==> src/rtl/video_timing_gen.sv <==
// video_timing_gen
//   Video timing source for the HDMI pipeline. It produces the {Vblank, Hblank} and
//   {D_sync, Vsync, Hsync} bundle, plus the pixel coordinates of the position that the
//   bundle describes. All outputs are registered from the same next-position decode,
//   so no output is skewed against another. The run/stop sequencing never truncates
//   a frame.
//
// Ports
//   clk_i          pixel clock
//   rst_ni         synchronous active-low reset (acts regardless of cen_i)
//   cen_i          video clock enable; all state advances only when high
//   en_i           run request (level)
//   vh_blank_o     {Vblank, Hblank}
//   dvh_sync_o     {D_sync, Vsync, Hsync}; D_sync = active-video data enable
//   pix_x_o        current horizontal position h
//   pix_y_o        current vertical position v
//   frame_start_o  high while position = (0,0) and running
//   running_o      high in RUN or STOP_PEND
module video_timing_gen #(
    parameter int unsigned H_ACTIVE   = 1920,
    parameter int unsigned H_FP       = 88,
    parameter int unsigned H_SYNC     = 44,
    parameter int unsigned H_BP       = 148,
    parameter int unsigned V_ACTIVE   = 1080,
    parameter int unsigned V_FP       = 4,
    parameter int unsigned V_SYNC     = 5,
    parameter int unsigned V_BP       = 36,
    parameter int unsigned H_SYNC_POL = 1,
    parameter int unsigned V_SYNC_POL = 1
) (
    input  logic        clk_i,
    input  logic        rst_ni,
    input  logic        cen_i,
    input  logic        en_i,
    output logic [1:0]  vh_blank_o,
    output logic [2:0]  dvh_sync_o,
    output logic [11:0] pix_x_o,
    output logic [11:0] pix_y_o,
    output logic        frame_start_o,
    output logic        running_o
);

    localparam int unsigned H_TOTAL = H_ACTIVE + H_FP + H_SYNC + H_BP;
    localparam int unsigned V_TOTAL = V_ACTIVE + V_FP + V_SYNC + V_BP;

    generate
        if (H_TOTAL > 4095) begin : g_h_total_chk
            $error("video_timing_gen: H_TOTAL exceeds 4095");
        end
        if (V_TOTAL > 4095) begin : g_v_total_chk
            $error("video_timing_gen: V_TOTAL exceeds 4095");
        end
    endgenerate

    localparam logic [11:0] HActive    = 12'(H_ACTIVE);
    localparam logic [11:0] HSyncStart = 12'(H_ACTIVE + H_FP);
    localparam logic [11:0] HSyncEnd   = 12'(H_ACTIVE + H_FP + H_SYNC);
    localparam logic [11:0] HLast      = 12'(H_TOTAL - 1);
    localparam logic [11:0] VActive    = 12'(V_ACTIVE);
    localparam logic [11:0] VSyncStart = 12'(V_ACTIVE + V_FP);
    localparam logic [11:0] VSyncEnd   = 12'(V_ACTIVE + V_FP + V_SYNC);
    localparam logic [11:0] VLast      = 12'(V_TOTAL - 1);

    localparam logic HPol = (H_SYNC_POL != 0);
    localparam logic VPol = (V_SYNC_POL != 0);

    localparam logic [1:0] StIdle     = 2'd0;
    localparam logic [1:0] StRun      = 2'd1;
    localparam logic [1:0] StStopPend = 2'd2;

    logic [1:0]  state_q, state_d;
    logic [11:0] h_q, h_d;
    logic [11:0] v_q, v_d;
    logic [1:0]  vh_blank_q, vh_blank_d;
    logic [2:0]  dvh_sync_q, dvh_sync_d;
    logic        frame_start_q, frame_start_d;
    logic        running_q, running_d;

    logic        h_last, v_last;
    logic [11:0] v_adj;
    logic        hblank, hsync_act, vblank, vsync_act;

    assign h_last = (h_q == HLast);
    assign v_last = (v_q == VLast);

    // Next state and next position.
    always_comb begin
        state_d = state_q;
        h_d     = h_q;
        v_d     = v_q;
        if (cen_i) begin
            unique case (state_q)
                StIdle: begin
                    if (en_i) begin
                        state_d = StRun;
                    end
                end
                StRun, StStopPend: begin
                    h_d = h_last ? 12'd0 : h_q + 12'd1;
                    if (h_last) begin
                        v_d = v_last ? 12'd0 : v_q + 12'd1;
                    end
                    // A stop request only takes effect once the last pixel of the frame
                    // has been emitted; the counters wrap to (0,0) for the idle hold.
                    if (h_last && v_last && !en_i) begin
                        state_d = StIdle;
                    end else begin
                        state_d = en_i ? StRun : StStopPend;
                    end
                end
                default: begin
                    state_d = StIdle;
                    h_d     = 12'd0;
                    v_d     = 12'd0;
                end
            endcase
        end
    end

    // Decode of the next position. Vertical flags switch at the Hblank rising edge, so
    // the line index is advanced by one from h = H_ACTIVE onwards.
    always_comb begin
        v_adj = v_d;
        if (h_d >= HActive) begin
            v_adj = (v_d == VLast) ? 12'd0 : v_d + 12'd1;
        end
        hblank    = (h_d >= HActive);
        hsync_act = (h_d >= HSyncStart) && (h_d < HSyncEnd);
        vblank    = (v_adj >= VActive);
        vsync_act = (v_adj >= VSyncStart) && (v_adj < VSyncEnd);

        running_d = (state_d != StIdle);
        if (running_d) begin
            vh_blank_d    = {vblank, hblank};
            dvh_sync_d    = {~hblank & ~vblank, vsync_act ~^ VPol, hsync_act ~^ HPol};
            frame_start_d = (h_d == 12'd0) && (v_d == 12'd0);
        end else begin
            vh_blank_d    = 2'b11;
            dvh_sync_d    = {1'b0, ~VPol, ~HPol};
            frame_start_d = 1'b0;
        end
    end

    always_ff @(posedge clk_i) begin
        if (!rst_ni) begin
            state_q       <= StIdle;
            h_q           <= 12'd0;
            v_q           <= 12'd0;
            vh_blank_q    <= 2'b11;
            dvh_sync_q    <= {1'b0, ~VPol, ~HPol};
            frame_start_q <= 1'b0;
            running_q     <= 1'b0;
        end else if (cen_i) begin
            state_q       <= state_d;
            h_q           <= h_d;
            v_q           <= v_d;
            vh_blank_q    <= vh_blank_d;
            dvh_sync_q    <= dvh_sync_d;
            frame_start_q <= frame_start_d;
            running_q     <= running_d;
        end
    end

    assign vh_blank_o    = vh_blank_q;
    assign dvh_sync_o    = dvh_sync_q;
    assign pix_x_o       = h_q;
    assign pix_y_o       = v_q;
    assign frame_start_o = frame_start_q;
    assign running_o     = running_q;

endmodule

==> config.mk <==
export PLATFORM = asap7
export DESIGN_NAME = video_timing_gen
export DESIGN_NICKNAME = d
export VERILOG_FILES = /design/src/rtl/video_timing_gen.sv
export SDC_FILE = /design/constraint.sdc
export NUM_CORES = 1
export LEC_CHECK = 0
export ABC_CLOCK_PERIOD_IN_PS = 1197
export BUFFER_PORTS_ARGS = -buffer_cell BUFx4_ASAP7_75t_R
export CORE_MARGIN = 1
export CORE_UTILIZATION = 59
export CORNER = TC
export DETAILED_ROUTE_END_ITERATION = 12
export GPL_TIMING_DRIVEN = 0
export PLACE_DENSITY = 0.82
export SETUP_SLACK_MARGIN = 10.0
export SYNTH_ARGS = -nofsm -noshare
export SYNTH_HDL_FRONTEND = slang
export SYNTH_SLANG_ARGS = --single-unit
==> constraint.sdc <==
# times in ps, capacitances in fF
create_clock -name clk_i -period 1197 [get_ports clk_i]
set_clock_uncertainty 5 [all_clocks]
set_input_delay 179.55 -clock clk_i [delete_from_list [all_inputs] [get_ports clk_i]]
set_output_delay 179.55 -clock clk_i [all_outputs]
set_load 0.5 [all_outputs]
==> impl_metrics.ini, run 1 <==
[synth]
yosysTopAreaCellShare_pct = 24.3
syn_nets = 340
ys.flop_type = DFFHQNx1
synth.largest_area_cell = DFFHQNx1
synth_area_leaders = DFFHQNx1 24%, OA21x2 7.0%, OA211x2 5.9%
synthArstFlopShare_pct = 0
synth_fa_ha_area_share_pct = 0
synth-simple-area-share_pct = 31.7
synth_comb_area_leader = compound AO/OA/AOI/OAI gates
ys_types = 38
synth_compound_area_share_pct = 34.2
synth-xor-area-share_pct = 0.810
syn_area_per_cell_um2 = 0.118
ys_ff_latch = 33
synthCells = 336
yosys_warnings = 1
syn_area_um2 = 39.6
ys_seq_area_share_pct = 24.3

[timing]
holdWs_ps = 62.2
hold_violations = 0
finalCriticalPeriod_ps = 523
finalCritPeriodShare_pct = 43.7
setup_violations = 0
worst_pin_slew_ps = 86.2
slew_headroom_pct = 73.1
max_freq_mhz = 1910
drv_slew = 0
finalSetupTns_ps = 0
rsz0062_at_grt = no

[power_and_ir_drop]
leakage_nw = 48.5
power_density_nw_per_um2 = 1450
peakVddDrop_uv = 509

[floorplanning]
start_util_pct = 60.0
boundaryPins = 35
row_count = 30
fp.dieH_um = 10.2
die-width_um = 10.2
coreArea_um2 = 66.0
die-area_um2 = 104

[placed_design]
io_buffers = 34
placedCellCount = 430
dp_hpwl_um = 729
place_congestion = 0.638
place_area_um2 = 44.8

[worst_setup_path]
required_ps = 1235
cp-end-kind = flop
cp_max_fo = 10
crit_type = primary input to flop
crit_path_start_kind = primary input
worstPathArrival_ps = 561

[final_layout]
ff_latch_area_um2 = 9.62
diodes = 0
postLayoutCellArea_um2 = 45.8
layout-drive-gt1-share_pct = 41.3
fin_nets = 381
fillCellCount = 400
stdcell_count = 438
multi_input_comb_area_um2 = 26.4
final_util_pct = 69.4
syn2layout_area_growth_pct = 15.6

[min_path]
hp-class = flop to flop

[clocking]
insertion_delay_ps = 55
cts-root-buf = BUFx2
clk_pin_slew_worst_paths_ps = 39
post-cts-setup-buffer-count = 0
ctsResizeCount = 0
cts_tree = done
cts_max_level = 2
cts.sinks = 33
cts_buffers = 5
ctsHoldBuffers = 0
clock_path_buffers = 2

[grt]
use_m4_pct = 3.15
globalRoutem2Util_pct = 23.5
grt_pass1_wl_um = 1500
grt_max_degree = 13
grt_pass1_vias = 3183
overflow = 0
grt.busiest_layer = M3
use_m3_pct = 24.5
track_usage_pct = 11.4

[routing]
post-route-drc-count = 0
drt_wl_total_um = 946
via_per_inst = 8.08
detail-route-antenna-nets = 0
avgRoutedWirePerCell_um = 2.16
first_pass_iters = 4
vias = 3539
drt_iter0_markers = 75

[job]
drv_cap = 0

[run_status]
status = finished clean
[report_power, final]
| part | switching (mW) | leakage, nW | internal (mW) | total (mW) |
|---|---|---|---|---|
| Clock | 0.0131 | 1.26 | 0.0134 | 0.0265 |
| Combinational | 0.00404 | 40.0 | 0.00273 | 0.00681 |
| Sequential | 0.000267 | 7.23 | 0.0328 | 0.0331 |
| Total | 0.0174 | 48.5 | 0.0490 | 0.0664 |
[worst max-delay path: stages]
cell,delay [ps]
BUFx4,21
BUFx2,33
AND2x2,25
OA31x2,44
AOI211x1,30
OR4x1,60
AOI221x1,41
AND5x1,48
OA211x2,28
OA21x2,25
AO32x1,24
[per-layer routing]
| metal | wire (um) | vias to the layer above |
|---|---|---|
| M1 | - | 1334 |
| M2 | 317 | 1906 |
| M3 | 481 | 259 |
| M4 | 108 | 40 |
| M5 | 39 | 0 |
| M6 | 0 | 0 |
| M7 | 0 | - |
[worst paths after layout]
check | cells after the start | slack, ps | endpoint | startpoint
worst max-delay path | 11 | 674 | dvh_sync_o[2] | cen_i
worst min register to register | 2 | 62 | dvh_sync_o[2] | dvh_sync_o[2]
worst min-delay path | 2 | 62 | dvh_sync_o[2] | dvh_sync_o[2]
worst max register to register | 10 | 700 | dvh_sync_o[2] | pix_x_o[4]
[area by class of cell]
cell class	count	share of cell area, %
buffer	24	4.23
clock buffer	6	1.75
clock inverter	2	0.382
inverter	37	3.60
multi-input combinational	242	57.6
sequential	33	21.0
tap	60	3.82
timing repair buffer	34	7.57
[kinds of logic after synthesis]
family	after synthesis
and+or+nand+nor	132
buffers and inverters	61
AOI/OAI and AO/OA	108
xor gates and xnor gates	2
DFF	33
[placed cells by master, fill, tap and decap left out, types with 2 or more instances in the layout]
master,Yosys,routed
AND4x1,9,9
OA21x2,27,27
AO31x2,2,2
INVx1,35,35
NAND2x1,14,14
OAI22x1,2,2
OR2x2,6,6
AO221x1,2,2
AO32x1,8,8
NOR2x1,22,22
INVx2,2,2
AND3x1,12,12
AOI21x1,6,6
BUFx4,0,34
BUFx2,19,24
OA211x2,20,20
AOI211x1,3,3
AO21x1,13,13
AND2x2,17,17
OR4x1,19,19
BUFx3,3,3
NOR3x1,2,2
OR5x1,7,7
AND5x1,8,8
OA22x2,4,4
BUFx6f,2,2
AOI22x1,3,3
DFFHQNx1,33,33
OR3x1,15,15
OA31x2,6,6
OAI21x1,7,7
[cells in the mapped netlist, types with 2 or more instances]
master	number
INVx2	2
OA211x2	20
AO221x1	2
AND4x1	9
OAI21x1	7
OR5x1	7
AND2x2	17
AOI211x1	3
BUFx6f	2
AND5x1	8
INVx1	35
NOR2x1	22
AO31x2	2
AOI21x1	6
OA21x2	27
OR3x1	15
DFFHQNx1	33
BUFx2	19
NOR3x1	2
OR2x2	6
AO21x1	13
AO32x1	8
BUFx3	3
OAI22x1	2
NAND2x1	14
OA31x2	6
OA22x2	4
AND3x1	12
OR4x1	19
AOI22x1	3
[registers in the layout, indices dropped and copies added, names as in the netlist]
| signal | count |
|---|---|
| vh_blank_o | 2 |
| pix_x_o | 12 |
| running_o | 1 |
| pix_y_o | 12 |
| state_q | 2 |
| dvh_sync_o | 3 |
| frame_start_o | 1 |
[metrics by stage]
step           power [mW]  setup slack (ps)
2_1_floorplan      0.0396               671
5_1_grt            0.0681               667
3_3_place_gp       0.0413               614
4_1_cts            0.0668               677
6_report           0.0664               674
3_5_place_dp       0.0413               615
Power figures use the tool's default switching activity.
==> run 2, diff against run 1 <==
--- a/config.mk
+++ b/config.mk
@@ -5,14 +5,15 @@
 export SDC_FILE = /design/constraint.sdc
 export NUM_CORES = 1
 export LEC_CHECK = 0
-export ABC_CLOCK_PERIOD_IN_PS = 1197
+export ABC_AREA = 1
+export ABC_CLOCK_PERIOD_IN_PS = 450
 export BUFFER_PORTS_ARGS = -buffer_cell BUFx4_ASAP7_75t_R
 export CORE_MARGIN = 1
-export CORE_UTILIZATION = 59
+export CORE_UTILIZATION = 55
 export CORNER = TC
 export DETAILED_ROUTE_END_ITERATION = 12
 export GPL_TIMING_DRIVEN = 0
-export PLACE_DENSITY = 0.82
+export PLACE_DENSITY = 0.8
 export SETUP_SLACK_MARGIN = 10.0
 export SYNTH_ARGS = -nofsm -noshare
 export SYNTH_HDL_FRONTEND = slang
==> constraint.sdc (replaced) <==
# times in ps, capacitances in fF
create_clock -name clk_i -period 450 [get_ports clk_i]
set_clock_uncertainty 5 [all_clocks]
set_input_delay 67.5 -clock clk_i [delete_from_list [all_inputs] [get_ports clk_i]]
set_output_delay 67.5 -clock clk_i [all_outputs]
set_load 0.5 [all_outputs]
==> run 2 against run 1 <==
Effect of this change:
- global-route usage decreased by 2.0 points
- sequential power grew to 2.7 times the previous value
- worst setup slack worse by 660 ps
- final cell count increased by 32%
- worst hold slack worse by 45 ps
- register-to-register slack lost 690 ps
- sequential share of layout area decreased by 4.1 points
- non-clock buffer count increased by 26
- total power increased by 150%
- utilization rose by 1.1 points
- critical path depth increased by 6
- synthesized area rose by 17%
- critical endpoint is now vh_blank_o[1]
- largest cell class unchanged
==> impl_metrics.ini, run 2 <==
[clocking]
ctsHoldBuffers = 0
clock_path_buffers = 2
cts_tree = done
insertion_delay_ps = 52
clk_pin_slew_worst_paths_ps = 31
cts-root-buf = BUFx2
cts_buffers = 5
cts.sinks = 33
cts_max_level = 2

[worst_setup_path]
cp-end-kind = flop
crit_type = flop to flop
worstPathArrival_ps = 472
required_ps = 484
crit_path_start_kind = flop
cp_max_fo = 5

[job]
drv_cap = 0

[grt]
track_usage_pct = 9.41
grt_max_degree = 11
grt_pass1_vias = 3329
overflow = 0
grt_pass1_wl_um = 1510

[routing]
post-route-drc-count = 0
detail-route-antenna-nets = 0
vias = 3647
drt_iter0_markers = 47
route.m4.wl_um = 106
m3_length_um = 475
first_pass_iters = 4
via_per_inst = 6.31
wirelength_m2_um = 362
drt_wl_total_um = 962
avgRoutedWirePerCell_um = 1.66

[floorplanning]
fp.dieH_um = 11.2
boundaryPins = 35
coreArea_um2 = 81.3
row_count = 33
die-area_um2 = 125
start_util_pct = 57.1
die-width_um = 11.2

[placed_design]
dp_hpwl_um = 741
io_buffers = 32
place_congestion = 0.558
place_area_um2 = 52.2

[power_and_ir_drop]
power_density_nw_per_um2 = 2860
switchingPower_uw = 45.7
peakVddDrop_uv = 950
seqPwrFrac_pct = 54.4
comb_power_share_pct = 17.7
leakage_nw = 59.8
clock_power_share_pct = 27.9
p_int_uw = 118
swShare_pct = 27.9

[synth]
synth_fa_ha_area_share_pct = 0
synth_area_leaders = DFFHQNx1 21%, NOR2x1 18%, NAND2x1 14%
synth.largest_area_cell = DFFHQNx1
yosysTopAreaCellShare_pct = 20.7
ys.flop_type = DFFHQNx1
synth-xor-area-share_pct = 0.345
synth_common_cells = 93 x NOR2x1, 73 x NAND2x1, 62 x INVx1
ys_ff_latch = 33
synthArstFlopShare_pct = 0
yosys_warnings = 1
syn_area_um2 = 46.5
synth_compound_area_share_pct = 19.5
ys_types = 34
syn_nets = 440
synthCells = 436
synth_comb_area_leader = simple AND/OR/NAND/NOR gates
synth-simple-area-share_pct = 49.7
syn_area_per_cell_um2 = 0.107
ys_seq_area_share_pct = 20.7
yosysMostFrequentCell = NOR2x1

[timing]
finalCriticalPeriod_ps = 439
rsz0062_at_grt = yes
holdWs_ps = 17.3
finalCritPeriodShare_pct = 97.5
worst_pin_slew_ps = 66.9
max_freq_mhz = 2280
drv_slew = 0
setup_violations = 0
slew_headroom_pct = 79.1
hold_violations = 0
finalSetupTns_ps = 0

[final_layout]
syn2layout_area_growth_pct = 23.3
layout-drive-gt1-share_pct = 31.8
postLayoutCellArea_um2 = 57.3
mostFrequentLayoutCells = 87 x NOR2x1, 63 x NAND2x1, 60 x INVx1
layout_commonest_cell = NOR2x1
diodes = 0
fin_nets = 516

[min_path]
hp-class = primary input to flop

[run_status]
status = finished clean
==> run 2: worst paths after layout <==
kind	start	end	slack, ps	cells past startpoint
worst min-delay path	cen_i	dvh_sync_o[0]	17	2
worst min register to register	dvh_sync_o[0]	dvh_sync_o[0]	61	2
worst max-delay path	pix_x_o[1]	vh_blank_o[1]	11	17
worst max register to register	pix_x_o[1]	vh_blank_o[1]	11	17
==> run 2: cell families after synthesis <==
kind of cell              count (synthesis)
xor gates and xnor gates                  1
and+or+nand+nor                         236
buffers and inverters                    86
AOI/OAI and AO/OA                        80
DFF                                      33
==> run 2: area by class of cell <==
class	count	area [um^2]
Timing Repair Buffer	69	6.71
Clock buffer	7	0.554
Sequential cell	33	9.68
Buffer	15	1.40
Multi-Input combinational cell	317	33.6
Tap cell	66	1.92
Inverter	71	3.41
Fill cell	425	24.0
==> run 2: critical path, stage by stage, from the launching register on <==
cell	delay, ps
DFFHQNx2	81
NOR2x2	25
NAND2x2	15
NOR2x1	18
AOI21x1	30
BUFx3	31
NOR3x1	13
NOR2x1	18
NAND2x1	20
NOR2x1	19
NAND2x1	22
NOR2x2	18
NAND3x2	20
NOR2x1	16
NOR2x1	18
NAND2x1	16
AO21x1	26
NAND2x1	11
==> run 2: per-stage QoR <==
stage	total power, mW	instances	utilization, %	setup WS [ps]
2_1_floorplan	0.113	436	-	-8.15
3_3_place_gp	0.118	534	64.2	-52.3
3_5_place_dp	0.118	534	64.2	-53.8
4_1_cts	0.163	562	67.9	11.0
5_1_grt	0.168	578	70.4	-0.121
6_report	0.164	578	70.4	11.4
==> run 2: power groups by stage <==
stage	combinational, mW	sequential [mW]	clock (mW)
3_5_place_dp	0.0252	0.0928	0
6_report	0.0290	0.0890	0.0457
5_1_grt	0.0302	0.0890	0.0489
2_1_floorplan	0.0203	0.0927	0
3_3_place_gp	0.0252	0.0928	0
4_1_cts	0.0274	0.0890	0.0462
==> run 2: routing by layer <==
layer	GRT usage, %	vias to the layer above	part of all wire [%]
M1	-	1511	-
M2	22.5	1881	38
M3	19.2	229	49
M4	1.79	26	11
M5	1.82	0	1.9
M6	0	0	0
M7	0	-	0
==> run 2: timing repair <==
action	in CTS	in global routing
gates resized for setup	9	12
endpoints found under the setup margin	4	3
pin swaps	10	21
setup buffers	21	16
==> run 3, diff against run 2 <==
--- a/config.mk
+++ b/config.mk
@@ -6,14 +6,14 @@
 export NUM_CORES = 1
 export LEC_CHECK = 0
 export ABC_AREA = 1
-export ABC_CLOCK_PERIOD_IN_PS = 450
+export ABC_CLOCK_PERIOD_IN_PS = 530
 export BUFFER_PORTS_ARGS = -buffer_cell BUFx4_ASAP7_75t_R
 export CORE_MARGIN = 1
-export CORE_UTILIZATION = 55
+export CORE_UTILIZATION = 59
 export CORNER = TC
 export DETAILED_ROUTE_END_ITERATION = 12
 export GPL_TIMING_DRIVEN = 0
-export PLACE_DENSITY = 0.8
+export PLACE_DENSITY = 0.81
 export SETUP_SLACK_MARGIN = 10.0
 export SYNTH_ARGS = -nofsm -noshare
 export SYNTH_HDL_FRONTEND = slang
==> constraint.sdc (replaced) <==
# times in ps, capacitances in fF
create_clock -name clk_i -period 530 [get_ports clk_i]
set_clock_uncertainty 5 [all_clocks]
set_input_delay 79.5 -clock clk_i [delete_from_list [all_inputs] [get_ports clk_i]]
set_output_delay 79.5 -clock clk_i [all_outputs]
set_load 0.5 [all_outputs]
==> run 3 against run 2 <==
Effect of this change:
- final cell count is 6.1% lower
- worst hold slack better by 16 ps
- sequential power is 15% lower
- total power is 17% lower
- via count is 2.5% lower
- count of clock-buffer cells in the layout stayed put
- non-clock buffer count is 33 lower
- cell area is 8.4% lower
- worst setup slack better by 22 ps
- die area is 5.6% lower
- maximum frequency is 12% lower
- critical path type unchanged
- highest routed layer unchanged
==> impl_metrics.ini, run 3 (same netlist as run 2, synthesis figures left out) <==
[grt]
overflow = 0
grt_pass1_vias = 3350
track_usage_pct = 9.57
grt_pass1_wl_um = 1510
grt_max_degree = 11

[routing]
via_per_inst = 6.55
drt_iter0_markers = 36
m3_length_um = 451
detail-route-antenna-nets = 0
avgRoutedWirePerCell_um = 1.67
first_pass_iters = 3
post-route-drc-count = 0
wirelength_m2_um = 360
drt_wl_total_um = 907
vias = 3557
route.m4.wl_um = 80

[timing]
slew_headroom_pct = 68.1
setup_ws_ps = 33.2
finalCriticalPeriod_ps = 497
setup_violations = 0
finalCritPeriodShare_pct = 93.7
holdWs_ps = 33.0
rsz0062_at_grt = no
drv_slew = 0
worst_pin_slew_ps = 102
finalSetupTns_ps = 0
hold_violations = 0
max_freq_mhz = 2010

[min_path]
min_path_cells = 2
hp-class = primary input to flop

[floorplanning]
row_count = 32
die-width_um = 10.9
fp.dieH_um = 10.9
boundaryPins = 35
coreArea_um2 = 76.0
start_util_pct = 61.1
die-area_um2 = 118

[job]
drv_cap = 0

[final_layout]
mostFrequentLayoutCells = 93 x NOR2x1, 73 x NAND2x1, 62 x INVx1
diodes = 0
final_util_pct = 69.0
multi_input_comb_area_um2 = 32.3
fin_nets = 483
stdcell_count = 543
layout_commonest_cell = NOR2x1
syn2layout_area_growth_pct = 13.0
fillCellCount = 435
layout-drive-gt1-share_pct = 21.9
postLayoutCellArea_um2 = 52.5
ff_latch_area_um2 = 9.62

[worst_setup_path]
crit_path_start_kind = flop
crit_type = flop to flop
cp-end-kind = flop
worstRegToRegCells = 15
cp_max_fo = 7
required_ps = 564
worstPathArrival_ps = 531

[power_and_ir_drop]
leakage_nw = 51.0
peakVddDrop_uv = 1080
power_density_nw_per_um2 = 2600
power_uw = 136

[placed_design]
dp_hpwl_um = 750
placedCellCount = 532
io_buffers = 32
place_area_um2 = 51.6
dp_slack_ps = 7.06
place_congestion = 0.565

[clocking]
cts_max_level = 2
cts_buffers = 5
cts.sinks = 33
clk_pin_slew_worst_paths_ps = 32
ctsResizeCount = 0
insertion_delay_ps = 52
clock_path_buffers = 2
cts-root-buf = BUFx2
cts_tree = done

[run_status]
status = finished clean
## run 3: path summary, 6_finish.rpt
check | startpoint | to | slack [ps]
max | pix_x_o[1] | vh_blank_o[1] | 33
min | cen_i | dvh_sync_o[0] | 33
max reg2reg | pix_x_o[1] | vh_blank_o[1] | 33
min reg2reg | dvh_sync_o[2] | dvh_sync_o[2] | 61
## run 3: area by class of cell
type                       instances  share of cell area, %
buffer                            15                   2.33
clock buffer                       7                   1.06
inverter                          71                   6.36
multi-input combinational        317                   61.5
sequential                        33                   18.3
tap                               64                   3.56
timing repair buffer              36                   6.89
## run 3: routing by layer
metal	part of all wire [%]	GRT usage [%]	up-vias
M7	0	0	-
M6	0	0	0
M5	1.5	1.70	0
M4	8.8	2.04	27
M3	50	19.5	187
M2	40	22.9	1895
M1	-	-	1448
## run 3: power breakdown
part / internal (mW) / switching, mW
logic: 0.00841 / 0.0134
registers: 0.0749 / 0.000655
clock network: 0.0149 / 0.0241
## run 3: what timing repair did
item                       in CTS  in global routing
setup buffers                   0                  4
setup endpoints to repair       0                  1
hold buffers                    0                  0
## run 3: worst max-delay path, cell delays in order, from the launching register on
cell and delay (ps):
DFFHQNx1 80, NOR3x1 39, NAND2x1 34, NOR2x1 48, NAND2x1 41, NAND2x1 16, AOI21x1 32, NOR2x1 39
NAND2x1 25, NOR2x1 16, NAND3x1 20, NAND2x1 15, NOR2x1 17, NAND2x1 16, AO21x1 25, NAND2x1 10
